### config.mk
export PLATFORM = asap7
export DESIGN_NAME = led_scan_sched
export DESIGN_NICKNAME = d
export VERILOG_FILES = /design/src/rtl/snake_disp_pkg.sv /design/src/rtl/frame_bank.sv /design/src/rtl/led_scan_sched.sv
export SDC_FILE = /design/constraint.sdc
export NUM_CORES = 1
export LEC_CHECK = 0
export BUFFER_PORTS_ARGS = -buffer_cell BUFx2_ASAP7_75t_R
export CAP_MARGIN = 20
export CORE_ASPECT_RATIO = 0.5
export CORE_MARGIN = 1.5
export CORE_UTILIZATION = 35
export CORNER = WC
export DETAILED_ROUTE_END_ITERATION = 6
export SYNTH_ARGS = -nofsm -noshare
export SYNTH_HDL_FRONTEND = slang
export SYNTH_SLANG_ARGS = --single-unit
### constraint.sdc
# times in ps, capacitances in fF
create_clock -name clk -period 553 [get_ports clk]
set_clock_uncertainty 20 [all_clocks]
set_input_delay 165.9 -clock clk [delete_from_list [all_inputs] [get_ports clk]]
set_output_delay 165.9 -clock clk [all_outputs]
set_load 1 [all_outputs]
### src/rtl/snake_disp_pkg.sv
// ---------------------------------------------------------------------------
// snake_disp_pkg
// Shared definitions for the LED matrix display path.
//   ROWS / COLS  : matrix geometry (16 x 16)
//   ROW_W        : width of a row index
//   scan_state_t : row-scan phase (BLANK = all off, DRIVE = row lit)
//   row_word_t   : one row of column bits, bit c lights column c
//   row_select() : one-hot row-select word for a row index
// ---------------------------------------------------------------------------
package snake_disp_pkg;

    localparam int ROWS  = 16;
    localparam int COLS  = 16;
    localparam int ROW_W = $clog2(ROWS);

    typedef enum logic [0:0] {
        BLANK = 1'b0,
        DRIVE = 1'b1
    } scan_state_t;

    typedef logic [COLS-1:0]  row_word_t;
    typedef logic [ROW_W-1:0] row_idx_t;

    function automatic row_word_t row_select(input row_idx_t row);
        return row_word_t'(1) << row;
    endfunction

endpackage

### src/rtl/frame_bank.sv
// ---------------------------------------------------------------------------
// frame_bank
// Two-bank (front/back) row store for the LED matrix.
//   clk, rst_n  : clock; synchronous active-low clear of both banks
//   we          : write enable for the back bank
//   front_sel   : which bank is currently displayed (0 or 1)
//   wr_row      : back-bank row to write
//   wr_data     : row word to write
//   rd_row      : front-bank row to read
//   rd_data     : combinational read of front[rd_row]
// Writes always target the bank that is NOT front_sel, so the displayed
// bank can never be modified while it is on screen.
// ---------------------------------------------------------------------------
module frame_bank
    import snake_disp_pkg::*;
(
    input  logic      clk,
    input  logic      rst_n,
    input  logic      we,
    input  logic      front_sel,
    input  row_idx_t  wr_row,
    input  row_word_t wr_data,
    input  row_idx_t  rd_row,
    output row_word_t rd_data
);

    localparam int WORDS = 2 * ROWS;

    logic [ROW_W:0]   wr_addr;
    logic [ROW_W:0]   rd_addr;
    logic [WORDS-1:0] wr_hit;
    row_word_t        mem [WORDS];

    assign wr_addr = {~front_sel, wr_row};
    assign rd_addr = {front_sel, rd_row};

    // Per-word write decode.
    generate
        for (genvar gi = 0; gi < WORDS; gi++) begin : g_hit
            assign wr_hit[gi] = we && (wr_addr == (ROW_W + 1)'(gi));
        end
    endgenerate

    always_ff @(posedge clk) begin
        if (!rst_n) begin
            for (int i = 0; i < WORDS; i++) begin
                mem[i] <= '0;
            end
        end else begin
            for (int i = 0; i < WORDS; i++) begin
                if (wr_hit[i]) begin
                    mem[i] <= wr_data;
                end
            end
        end
    end

    assign rd_data = mem[rd_addr];

endmodule

### src/rtl/led_scan_sched.sv
// ---------------------------------------------------------------------------
// led_scan_sched
// Row-scan scheduler with a double-buffered 16x16 frame store.
//   clk, rst_n     : clock; synchronous active-low reset
//   wr_valid/ready : row-word write handshake into the back buffer
//   wr_row/wr_data : back-buffer row index and row word
//   commit         : request a front/back swap at the next frame boundary
//   commit_pending : swap queued; back buffer frozen (wr_ready low)
//   swapped        : pulse on the first cycle of a newly swapped frame
//   frame_start    : pulse on the first cycle of row 0 (its blank phase)
//   row_idx        : row being scanned, including its blank phase
//   LED_R / LED_C  : one-hot row select / column data, zero while blanking
// Each row is BLANK_TICKS cycles dark followed by ROW_TICKS cycles lit.
//
// The scan FSM runs one cycle ahead of the registered outputs: the outputs
// in a cycle are a decode of the FSM position of the previous cycle. This
// lets frame_start appear in the very first cycle after reset while the
// reset cycle itself shows all-zero outputs. The swap decision is taken on
// the FSM's frame-first position so that the front_sel toggle, the pending
// clear (wr_ready rising) and the swapped/frame_start pulses all become
// visible in the same cycle, right after the last lit cycle of row 15.
// ---------------------------------------------------------------------------
module led_scan_sched
    import snake_disp_pkg::*;
#(
    parameter int ROW_TICKS   = 1000,
    parameter int BLANK_TICKS = 8
)(
    input  logic        clk,
    input  logic        rst_n,
    input  logic        wr_valid,
    input  logic [3:0]  wr_row,
    input  logic [15:0] wr_data,
    output logic        wr_ready,
    input  logic        commit,
    output logic        commit_pending,
    output logic        swapped,
    output logic        frame_start,
    output logic [3:0]  row_idx,
    output logic [15:0] LED_R,
    output logic [15:0] LED_C
);

    localparam int MAX_TICKS = (ROW_TICKS > BLANK_TICKS) ? ROW_TICKS : BLANK_TICKS;
    localparam int TICK_W    = (MAX_TICKS > 1) ? $clog2(MAX_TICKS) : 1;

    localparam logic [TICK_W-1:0] ROW_LAST   = TICK_W'(ROW_TICKS - 1);
    localparam logic [TICK_W-1:0] BLANK_LAST = (BLANK_TICKS > 0) ? TICK_W'(BLANK_TICKS - 1) : '0;

    // With blanking disabled a row begins directly in DRIVE.
    localparam scan_state_t ROW_START = (BLANK_TICKS > 0) ? BLANK : DRIVE;

    scan_state_t       state_reg, state_next;
    row_idx_t          row_reg, row_next;
    logic [TICK_W-1:0] tick_reg, tick_next;
    logic              front_sel_reg;
    logic              commit_pending_reg;

    row_word_t         led_r_reg;
    row_word_t         led_c_reg;
    row_idx_t          row_idx_reg;
    logic              frame_start_reg;
    logic              swapped_reg;

    row_word_t         rd_data;
    logic              frame_first;
    logic              do_swap;
    logic              wr_en;

    // FSM sits on the first tick of row 0: the next outputs start a frame.
    assign frame_first = (row_reg == '0) && (tick_reg == '0) && (state_reg == ROW_START);
    assign do_swap     = frame_first && commit_pending_reg;
    assign wr_en       = wr_valid && !commit_pending_reg;

    frame_bank u_bank (
        .clk       (clk),
        .rst_n     (rst_n),
        .we        (wr_en),
        .front_sel (front_sel_reg),
        .wr_row    (wr_row),
        .wr_data   (wr_data),
        .rd_row    (row_reg),
        .rd_data   (rd_data)
    );

    always_comb begin
        state_next = state_reg;
        row_next   = row_reg;
        tick_next  = tick_reg + 1'b1;
        case (state_reg)
            BLANK: begin
                if (tick_reg == BLANK_LAST) begin
                    state_next = DRIVE;
                    tick_next  = '0;
                end
            end
            DRIVE: begin
                if (tick_reg == ROW_LAST) begin
                    state_next = ROW_START;
                    tick_next  = '0;
                    row_next   = row_reg + 1'b1;
                end
            end
            default: begin
                state_next = ROW_START;
                tick_next  = '0;
            end
        endcase
    end

    always_ff @(posedge clk) begin
        if (!rst_n) begin
            state_reg          <= ROW_START;
            row_reg            <= '0;
            tick_reg           <= '0;
            front_sel_reg      <= 1'b0;
            commit_pending_reg <= 1'b0;
            led_r_reg          <= '0;
            led_c_reg          <= '0;
            row_idx_reg        <= '0;
            frame_start_reg    <= 1'b0;
            swapped_reg        <= 1'b0;
        end else begin
            state_reg     <= state_next;
            row_reg       <= row_next;
            tick_reg      <= tick_next;
            front_sel_reg <= front_sel_reg ^ do_swap;

            // A commit seen while already pending (including the swap
            // cycle itself) is absorbed.
            if (do_swap) begin
                commit_pending_reg <= 1'b0;
            end else if (commit) begin
                commit_pending_reg <= 1'b1;
            end

            led_r_reg       <= (state_reg == DRIVE) ? row_select(row_reg) : '0;
            led_c_reg       <= (state_reg == DRIVE) ? rd_data : '0;
            row_idx_reg     <= row_reg;
            frame_start_reg <= frame_first;
            swapped_reg     <= do_swap;
        end
    end

    assign wr_ready       = !commit_pending_reg;
    assign commit_pending = commit_pending_reg;
    assign swapped        = swapped_reg;
    assign frame_start    = frame_start_reg;
    assign row_idx        = row_idx_reg;
    assign LED_R          = led_r_reg;
    assign LED_C          = led_c_reg;

endmodule

==> flow_metrics.env, run 1 <==
export IMPL_wl_m3_mm=4.852
export IMPL_final_nets=3016
export IMPL_worst_slack_ps=1.982
export IMPL_setup_viol=0
export IMPL_max_freq_mhz=1815
export IMPL_synth_distinct_cells=38
export IMPL_ys_seq_area_share_pct=40.46
export IMPL_clock_sinks=567
export IMPL_yosys_warnings=1
export IMPL_synth_compound_area_share_pct=26.41
export IMPL_clk_pin_slew_ps=21
export IMPL_drive_above_1_share_pct=26.71
export IMPL_slew_viol_final=0
export IMPL_worst_pin_slew_ps=302.6
export IMPL_ff2ff_setup_slack_ps=2
export IMPL_utilization_pct=35.75
export IMPL_timing_critical_path_slowest_stage_cell="DFFHQNx3"
export IMPL_swShare_pct=20.65
export IMPL_reg2reg_depth=5
export IMPL_synth_comb_area_leader="compound AO/OA/AOI/OAI gates"
export IMPL_drt_iter0_drc=817
export IMPL_total_power_mw=2.002
export IMPL_power_net_switching_mw=0.4134
export IMPL_antenna_left=0
export IMPL_rows=89
export IMPL_seqPwrFrac_pct=49.0
export IMPL_cts_buffer_depth=3
export IMPL_cts_tree="done"
export IMPL_h_tree_depth=2
export IMPL_p_comb_share_pct=5.0
export IMPL_rr_endpoint="LED_C[15]"
export IMPL_hold_violations=0
export IMPL_synthTopCellsByCount="567 x DFFHQNx1, 473 x BUFx2, 350 x OA211x2, 322 x INVx1, 269 x NAND2x1"
export IMPL_async_reset_ff_share_pct=0
export IMPL_ys_flop_type="DFFHQNx1"
export IMPL_syn_inst=3255
export IMPL_synth_simple_area_share_pct=19.38
export IMPL_ir_drop_uv=2256
export IMPL_hold_path_cell_count=2
export IMPL_largest_register="u_bank.mem"
export IMPL_min_from="u_bank.mem[15][10]"
export IMPL_finalWeightedCongestion=0.5728
export IMPL_required_ps=632
export IMPL_whs_endpoint="u_bank.mem[15][10]"
export IMPL_grt_pass1_vias=24480
export IMPL_holdWs_ps=72.84
export IMPL_root_buffer="BUFx16f"
export IMPL_final_setup_tns_ps=0
export IMPL_drt_vias_per_instance=8.898
export IMPL_antenna_diode_count=0
export IMPL_numCtsBuffers=34
export IMPL_drt_drc_violations_left=0
export IMPL_yosys_area_share_adder_pct=0
export IMPL_synth_nets=3279
export IMPL_synth_area_per_cell_um2=0.1255
export IMPL_rsz0062_at_grt="false"
export IMPL_dieArea_mm2=0.001394
export IMPL_wl_m2_mm=4.234
export IMPL_grt_max_degree=109
export IMPL_clk_latency_ps=114
export IMPL_grt_usage_pct=8.637
export IMPL_drt_pass1_iterations=5
export IMPL_intPower_mw=1.583
export IMPL_yosysTopAreaCell="DFFHQNx1"
export IMPL_postCtsHoldBufs=0
export IMPL_crit_type="flip-flop to flip-flop"
export IMPL_fp_dieW_um=51.32
export IMPL_crit_chain="BUFx3, OA211x2, OR4x1, AO221x1, OA211x2"
export IMPL_power_density_mw_per_mm2=4828
export IMPL_maxSlewHeadroom_pct=5.431
export IMPL_wl_m4_mm=1.173
export IMPL_largest_reg_flops=512
export IMPL_maxCapViolCount=0
export IMPL_grt_ovfl_total=0
export IMPL_leakagePower_nw=6048
export IMPL_start_util_pct=35.23
export IMPL_synth_seq_cells=567
export IMPL_dr_total_vias=28840
export IMPL_cp_start_kind="flip-flop"
export IMPL_pwr_share_clk_pct=46.0
export IMPL_cp_slowest_stage_delay_ps=149
export IMPL_die_h_um=27.16
export IMPL_port_buffers=63
export IMPL_core_mm2=0.001160
export IMPL_post_route_min_period_ps=551.0
export IMPL_wirelength_mm=10.46
export IMPL_arrival_ps=630
export IMPL_dp_hpwl_mm=6.947
export IMPL_r2r_start="row_reg[0]"
export IMPL_hold_class="flip-flop to flip-flop"
export IMPL_post_drt_wl_per_cell_um=3.228
export IMPL_synth_xor_area_share_pct=0.2355
export IMPL_grt_pass1_wl_mm=15.14
export IMPL_end_kind="flip-flop"
export IMPL_synth_most_common_cell="DFFHQNx1"
export IMPL_syn_area_um2=408.7
export IMPL_status="finished clean"
export IMPL_path_common_cell="OA211x2"
export IMPL_crit_fanout=27
export IMPL_area_growth_pct=1.481
export IMPL_finalCritPeriodShare_pct=99.64
export IMPL_ios=64
export IMPL_place_ws_ps=17.17
export IMPL_synth_top_area_share_pct=40.46
export IMPL_synth_area_leaders="DFFHQNx1 40%, OA211x2 10%, BUFx2 8.4%, NAND2x1 5.8%, AO21x1 5.6%"
==> critical path, delay by kind of cell (launching register included) <==
kind	cells	cell delay, ps
buf+inv	1	80
simple gates	1	66
flops	1	149
compound gates	3	201
==> metal layers <==
layer	track usage [%]	share of wire (%)	vias up
M1	-	-	10460
M2	22.17	40	16130
M3	16.80	46	2072
M4	1.735	11	178
M5	1.233	1.9	2
M6	0	0	0
M7	0	0	-
==> power groups by stage <==
| stage | clock network [mW] | registers (mW) | logic [mW] |
|---|---|---|---|
| final | 0.921 | 0.981 | 0.0995 |
| after global placement | 0 | 1.01 | 0.0981 |
| after global routing | 0.954 | 0.981 | 0.103 |
| after floorplan | 0 | 1.01 | 0.0861 |
| after CTS | 0.924 | 0.982 | 0.0986 |
| after detailed placement | 0 | 1.01 | 0.0982 |
==> worst max path at each step <==
| stage | from | to | slack, ps | cells after the start |
|---|---|---|---|---|
| floorplan | wr_row[0] | u_bank.mem[23][8] | 23 | 7 |
| global placement | wr_row[2] | u_bank.mem[22][11] | 15 | 5 |
| detailed placement | wr_row[2] | u_bank.mem[22][11] | 17 | 5 |
| CTS | row_reg[0] | LED_C[0] | 11 | 5 |
| global route | row_reg[0] | LED_C[11] | 3 | 5 |
| finish | row_reg[0] | LED_C[15] | 2 | 5 |
==> cell type report <==
class	count	area [µm²]
well taps	223	6.503
flip-flops and latches	567	165.4
repair buffers	233	21.67
multi-input cells	1832	188.1
clock inverters	2	0.1750
clock buffers	60	18.46
inverters	324	14.38
fillers	5200	745.4
==> placed cells by master, fill, tap and decap left out, drive strengths merged <==
| cell | n |
|---|---|
| OR2 | 6 |
| OR4 | 44 |
| AND4 | 11 |
| INV | 326 |
| XOR2 | 3 |
| NAND2 | 270 |
| AND5 | 2 |
| AOI221 | 2 |
| OR5 | 1 |
| XNOR2 | 3 |
| AND2 | 74 |
| OA211 | 350 |
| OA33 | 12 |
| OA221 | 6 |
| AO222 | 10 |
| OR3 | 182 |
| AOI21 | 15 |
| OAI22 | 1 |
| AO21 | 263 |
| OAI21 | 169 |
| AND3 | 222 |
| AO211 | 2 |
| OA21 | 12 |
| DFFHQN | 567 |
| AOI211 | 8 |
| BUF | 293 |
| AO31 | 21 |
| AO221 | 55 |
| NOR2 | 78 |
| AO32 | 10 |
==> what timing repair did <==
action                                  in CTS  in global routing
setup buffers                                0                  0
endpoints found under the setup margin       0                  2
resized for setup                            0                  1
==> stage by stage <==
stage | instance area (µm²) | instances
floorplan | 408.7 | 3255
global placement | 396.1 | 3179
detailed placement | 396.1 | 3179
CTS | 414.7 | 3241
global route | 414.7 | 3241
finish | 414.7 | 3241
==> cells by family after synthesis <==
kind of cell / Yosys count
compound gates: 936
simple gates: 890
buf+inv: 856
flops: 567
xor+xnor: 6
No activity file was read; power rests on OpenSTA's default activity.
==> inputs of run 2 (changes only) <==
--- a/config.mk
+++ b/config.mk
@@ -12,6 +12,7 @@
 export CORE_UTILIZATION = 35
 export CORNER = WC
 export DETAILED_ROUTE_END_ITERATION = 6
+export MAX_ROUTING_LAYER = M5
 export SYNTH_ARGS = -nofsm -noshare
 export SYNTH_HDL_FRONTEND = slang
 export SYNTH_SLANG_ARGS = --single-unit
==> run 2 against run 1 <==
Against the previous run:
- sequential power barely moved
- non-clock buffer count fell by 9
- largest cell class unchanged
- flip-flop and latch count did not move
- die area did not move
- clock-buffer cell count fell by 4
- hold slack improved by 0.63 ps
- utilization barely moved
- critical path depth did not move
- clock power rose by 5.1%
- largest power group unchanged
==> flow_metrics.env, run 2 (synthesis gave the netlist of run 1 again) <==
export IMPL_final_common_cell="DFFHQNx1"
export IMPL_dr_total_vias=28620
export IMPL_clk_pin_slew_ps=27
export IMPL_end_kind="flip-flop"
export IMPL_grt_pass1_wl_mm=15.24
export IMPL_rsz0062_at_grt="false"
export IMPL_grt_busiest_layer="M2"
export IMPL_cts_tree="done"
export IMPL_final_nets=3007
export IMPL_fillers=5178
export IMPL_largest_reg_flops=512
export IMPL_postCtsHoldBufs=0
export IMPL_worst_slack_ps=14.87
export IMPL_port_buffers=63
export IMPL_antenna_diode_count=0
export IMPL_h_tree_depth=2
export IMPL_power_density_mw_per_mm2=4933
export IMPL_cts_setup_buffers=0
export IMPL_cts_buffer_depth=3
export IMPL_clock_sinks=567
export IMPL_hold_violations=0
export IMPL_area_growth_pct=1.595
export IMPL_fp_dieW_um=51.32
export IMPL_path_common_cell="OA211x2"
export IMPL_wl_m4_mm=1.170
export IMPL_timing_critical_path_slowest_stage_cell="DFFHQNx3"
export IMPL_root_buffer="BUFx16f"
export IMPL_grt_ovfl_total=0
export IMPL_maxSlewHeadroom_pct=10.79
export IMPL_wl_m3_mm=4.893
export IMPL_grt_usage_pct=11.28
export IMPL_layout_common_cells="563 x DFFHQNx1, 350 x OA211x2, 319 x INVx1"
export IMPL_arrival_ps=619
export IMPL_max_freq_mhz=1858
export IMPL_status="finished clean"
export IMPL_start_util_pct=35.23
export IMPL_drt_pass1_iterations=5
export IMPL_multiInputGateArea_um2=188.1
export IMPL_r2r_start="row_reg[0]"
export IMPL_rows=89
export IMPL_clk_latency_ps=116
export IMPL_drt_drc_violations_left=0
export IMPL_antenna_left=0
export IMPL_worst_pin_slew_ps=285.5
export IMPL_setup_viol=0
export IMPL_ir_drop_uv=2966
export IMPL_wirelength_mm=10.49
export IMPL_finalWeightedCongestion=0.6283
export IMPL_cp_slowest_stage_delay_ps=150
export IMPL_cts_resized=0
export IMPL_maxCapViolCount=0
export IMPL_finalCritPeriodShare_pct=97.31
export IMPL_drt_iter0_drc=794
export IMPL_slew_viol_final=0
export IMPL_hold_class="flip-flop to flip-flop"
export IMPL_wl_m2_mm=4.227
export IMPL_use_m4_pct=2.039
export IMPL_dieArea_mm2=0.001394
export IMPL_startpoint="row_reg[0]"
export IMPL_holdWs_ps=73.48
export IMPL_regArea_um2=165.4
export IMPL_die_h_um=27.16
export IMPL_crit_type="flip-flop to flip-flop"
export IMPL_post_route_min_period_ps=538.1
export IMPL_grt_util_m3_pct=17.07
export IMPL_post_drt_wl_per_cell_um=3.245
export IMPL_required_ps=634
export IMPL_total_power_mw=2.048
export IMPL_dp_hpwl_mm=6.888
export IMPL_grtUsagem2_pct=21.82
export IMPL_cp_start_kind="flip-flop"
export IMPL_crit_chain="BUFx5, OA211x2, OR4x1, AO32x1, OA211x2"
export IMPL_leakagePower_nw=6059
export IMPL_final_setup_tns_ps=0
export IMPL_core_mm2=0.001160
export IMPL_grt_max_degree=114
export IMPL_min_from="u_bank.mem[1][3]"
export IMPL_drive_above_1_share_pct=26.49
export IMPL_numCtsBuffers=34
export IMPL_crit_fanout=27
export IMPL_place_ws_ps=10.68
export IMPL_grt_pass1_vias=24550
export IMPL_largest_register="u_bank.mem"
export IMPL_drt_vias_per_instance=8.856
export IMPL_ios=64
run 2: changes by cell type in the layout (fill, tap and decap cells not counted):
cell,previous run,this run
INVx5,2,1
BUFx3,35,32
BUFx4f,6,4
BUFx10,7,3
BUFx24,32,37
BUFx5,13,19
INVx3,1,4
BUFx2,146,136
INVx6,0,2
BUFx6f,48,43
run 2: layout make-up:
type | instances | area share (%)
clock inverters | 6 | 0.1264
flip-flops and latches | 567 | 39.85
clock buffers | 56 | 4.667
well taps | 223 | 1.566
repair buffers | 224 | 5.025
multi-input cells | 1832 | 45.30
inverters | 324 | 3.463
run 2: through the flow:
| step | instances | cell area (µm²) | utilization [%] |
|---|---|---|---|
| 2_1_floorplan | 3255 | 408.7 | - |
| 3_3_place_gp | 3170 | 395.3 | 34.07 |
| 3_5_place_dp | 3170 | 395.3 | 34.07 |
| 4_1_cts | 3232 | 415.2 | 35.79 |
| 5_1_grt | 3232 | 415.2 | 35.79 |
| 6_report | 3232 | 415.2 | 35.79 |
run 2: critical path: cells and delay by family, from the launching register on:
kind	cells	cell delay (ps)
AND/OR/NAND/NOR	1	69
AO/OA/AOI/OAI	3	195
buffers and inverters	1	77
flip-flops	1	150
run 2: metal layers:
metal	up-vias	share of wire (%)
M6	0	0
M5	0	1.9
M3	1964	47
M7	-	0
M2	16060	40
M1	10440	-
M4	160	11
run 2: power breakdown:
group / internal [mW] / leakage (nW) / switching (mW)
clock: 0.618 / 437 / 0.349
combinational: 0.0320 / 4190 / 0.0632
sequential: 0.974 / 1430 / 0.00618
run 2: worst paths after layout:
kind,endpoint,slack [ps],cells past startpoint
setup / recovery,LED_C[14],15,5
hold / removal,u_bank.mem[1][3],73,2
setup reg to reg,LED_C[14],15,5
hold reg to reg,u_bank.mem[1][3],73,2
==> inputs of run 3 (changes only) <==
--- a/config.mk
+++ b/config.mk
@@ -5,6 +5,7 @@
 export SDC_FILE = /design/constraint.sdc
 export NUM_CORES = 1
 export LEC_CHECK = 0
+export ABC_AREA = 1
 export BUFFER_PORTS_ARGS = -buffer_cell BUFx2_ASAP7_75t_R
 export CAP_MARGIN = 20
 export CORE_ASPECT_RATIO = 0.5
==> run 3 against run 2 <==
Against the previous run:
- setup slack better by 13 ps
- combinational power up 53%
- final area increased by 3.9%
- flip-flop and latch count stayed put
==> flow_metrics.env, run 3 <==
export IMPL_status="finished clean"
export IMPL_dr_total_vias=26260
export IMPL_holdWs_ps=56.33
export IMPL_hold_class="flip-flop to flip-flop"
export IMPL_grt_ovfl_total=0
export IMPL_synth_distinct_cells=37
export IMPL_cts_buffer_depth=3
export IMPL_required_ps=621
export IMPL_end_kind="flip-flop"
export IMPL_post_drt_wl_per_cell_um=2.608
export IMPL_numCtsBuffers=31
export IMPL_maxSlewHeadroom_pct=34.56
export IMPL_area_growth_pct=5.113
export IMPL_grt_pass1_wl_mm=13.70
export IMPL_ios=64
export IMPL_grt_usage_pct=10.02
export IMPL_setup_viol=0
export IMPL_antenna_left=0
export IMPL_final_nets=3271
export IMPL_layout_common_cells="562 x DFFHQNx1, 461 x NAND2x1, 451 x INVx1"
export IMPL_synth_seq_cells=567
export IMPL_ir_drop_uv=2092
export IMPL_crit_type="flip-flop to flip-flop"
export IMPL_finalWeightedCongestion=0.6164
export IMPL_clk_pin_slew_ps=22
export IMPL_cts_tree="done"
export IMPL_synth_area_per_cell_um2=0.1255
export IMPL_power_density_mw_per_mm2=4715
export IMPL_synthTopCellsByCount="567 x DFFHQNx1, 461 x NAND2x1, 454 x INVx1, 327 x AOI21x1, 282 x NOR2x1"
export IMPL_rows=89
export IMPL_root_buffer="BUFx16f"
export IMPL_async_reset_ff_share_pct=0
export IMPL_hold_violations=0
export IMPL_leakagePower_nw=5462
export IMPL_seqPwrFrac_pct=50.4
export IMPL_yosys_warnings=1
export IMPL_drt_vias_per_instance=7.517
export IMPL_multiInputGateArea_um2=203.9
export IMPL_largest_reg_flops=512
export IMPL_clock_sinks=567
export IMPL_cp_start_kind="flip-flop"
export IMPL_pwr_share_clk_pct=42.1
export IMPL_antenna_diode_count=0
export IMPL_dp_hpwl_mm=6.187
export IMPL_grt_pass1_vias=23270
export IMPL_max_freq_mhz=1904
export IMPL_synth_top_area_share_pct=40.29
export IMPL_drt_pass1_iterations=4
export IMPL_final_cell_area_um2=431.3
export IMPL_detailed_place_area_um2=414.1
export IMPL_final_common_cell="DFFHQNx1"
export IMPL_final_setup_tns_ps=0
export IMPL_regArea_um2=165.5
export IMPL_yosysTopAreaCell="DFFHQNx1"
export IMPL_ys_flop_type="DFFHQNx1"
export IMPL_synth_nets=3293
export IMPL_cts_setup_buffers=0
export IMPL_grt_max_degree=61
export IMPL_synth_area_leaders="DFFHQNx1 40%, NAND2x1 9.8%, AOI21x1 9.3%, NOR2x1 6.0%, AO21x1 5.7%"
export IMPL_clk_latency_ps=121
export IMPL_synth_most_common_cell="DFFHQNx1"
export IMPL_slew_viol_final=0
export IMPL_start_util_pct=35.29
export IMPL_syn_area_um2=410.3
export IMPL_syn_inst=3269
export IMPL_ys_seq_area_share_pct=40.29
export IMPL_wirelength_mm=9.112
export IMPL_h_tree_depth=1
export IMPL_die_h_um=27.21
export IMPL_cts_resized=0
export IMPL_drt_drc_violations_left=0
export IMPL_core_mm2=0.001163
export IMPL_power_net_switching_mw=0.4514
export IMPL_rsz0062_at_grt="false"
export IMPL_post_route_min_period_ps=525.1
export IMPL_total_power_mw=2.034
export IMPL_p_comb_share_pct=7.5
export IMPL_fillers=5368
export IMPL_drt_iter0_drc=502
export IMPL_port_buffers=63
export IMPL_intPower_mw=1.577
export IMPL_maxCapViolCount=0
export IMPL_arrival_ps=593
export IMPL_largest_register="u_bank.mem"
export IMPL_crit_fanout=27
export IMPL_finalCritPeriodShare_pct=94.95
export IMPL_fp_dieW_um=51.42
export IMPL_postCtsHoldBufs=0
export IMPL_dieArea_mm2=0.001399
export IMPL_swShare_pct=22.20
export IMPL_worst_pin_slew_ps=209.4
export IMPL_drive_above_1_share_pct=16.69
==> run 3: path summary, 6_finish.rpt <==
check | slack, ps | from | cells after the start | to
setup / recovery | 28 | row_reg[0] | 8 | LED_C[6]
hold / removal | 56 | u_bank.mem[17][5] | 1 | u_bank.mem[17][5]
setup reg to reg | 28 | row_reg[0] | 8 | LED_C[6]
hold reg to reg | 56 | u_bank.mem[17][5] | 1 | u_bank.mem[17][5]
==> run 3: cells by family after synthesis <==
family | count (synthesis) | share of synthesized area [%]
AOI/OAI and AO/OA | 1024 | 28.27
DFF | 567 | 40.29
xor gates and xnor gates | 8 | 0.3127
and+or+nand+nor | 962 | 21.09
buffers and inverters | 708 | 10.03
==> run 3: per-layer routing <==
metal  vias to the layer above  wire length, µm  GRT usage [%]
M2                       14680             4138          20.07
M5                           0              185          1.006
M6                           0                0              -
M4                         134              575          1.060
M1                       10380                -              -
M3                        1069             4212          15.19
M7                           -                0              -
==> run 3: power by group through the flow <==
| stage | combinational [mW] | sequential, mW | clock, mW |
|---|---|---|---|
| finish | 0.152 | 1.02 | 0.857 |
| global placement | 0.151 | 1.06 | 0 |
| floorplan | 0.135 | 1.05 | 0 |
| detailed placement | 0.152 | 1.06 | 0 |
| global route | 0.161 | 1.03 | 0.893 |
| CTS | 0.153 | 1.03 | 0.864 |
==> run 3: metrics by stage <==
step	setup slack (ps)	std cells	util, %
2_1_floorplan	77.78	3269	-
3_5_place_dp	23.60	3437	35.62
3_3_place_gp	25.95	3437	35.62
5_1_grt	13.68	3494	37.10
4_1_cts	31.75	3494	37.10
6_report	27.92	3494	37.10
==> run 3: cell type report <==
cell class | count | share of cell area, %
Clock inverter | 7 | 0.1825
Timing Repair Buffer | 195 | 4.117
Inverter | 458 | 4.753
Sequential cell | 567 | 38.36
Clock buffer | 50 | 3.796
Tap cell | 223 | 1.508
Multi-Input combinational cell | 1994 | 47.28
==> run 3: critical path, cell delays in order (launching register included) <==
cell and delay [ps]:
DFFHQNx3 161, INVx8 62, BUFx6f 61, NAND2x1 25, AOI21x1 22, OAI21x1 20, AOI21x1 31, OAI21x1 27
AOI21x1 33
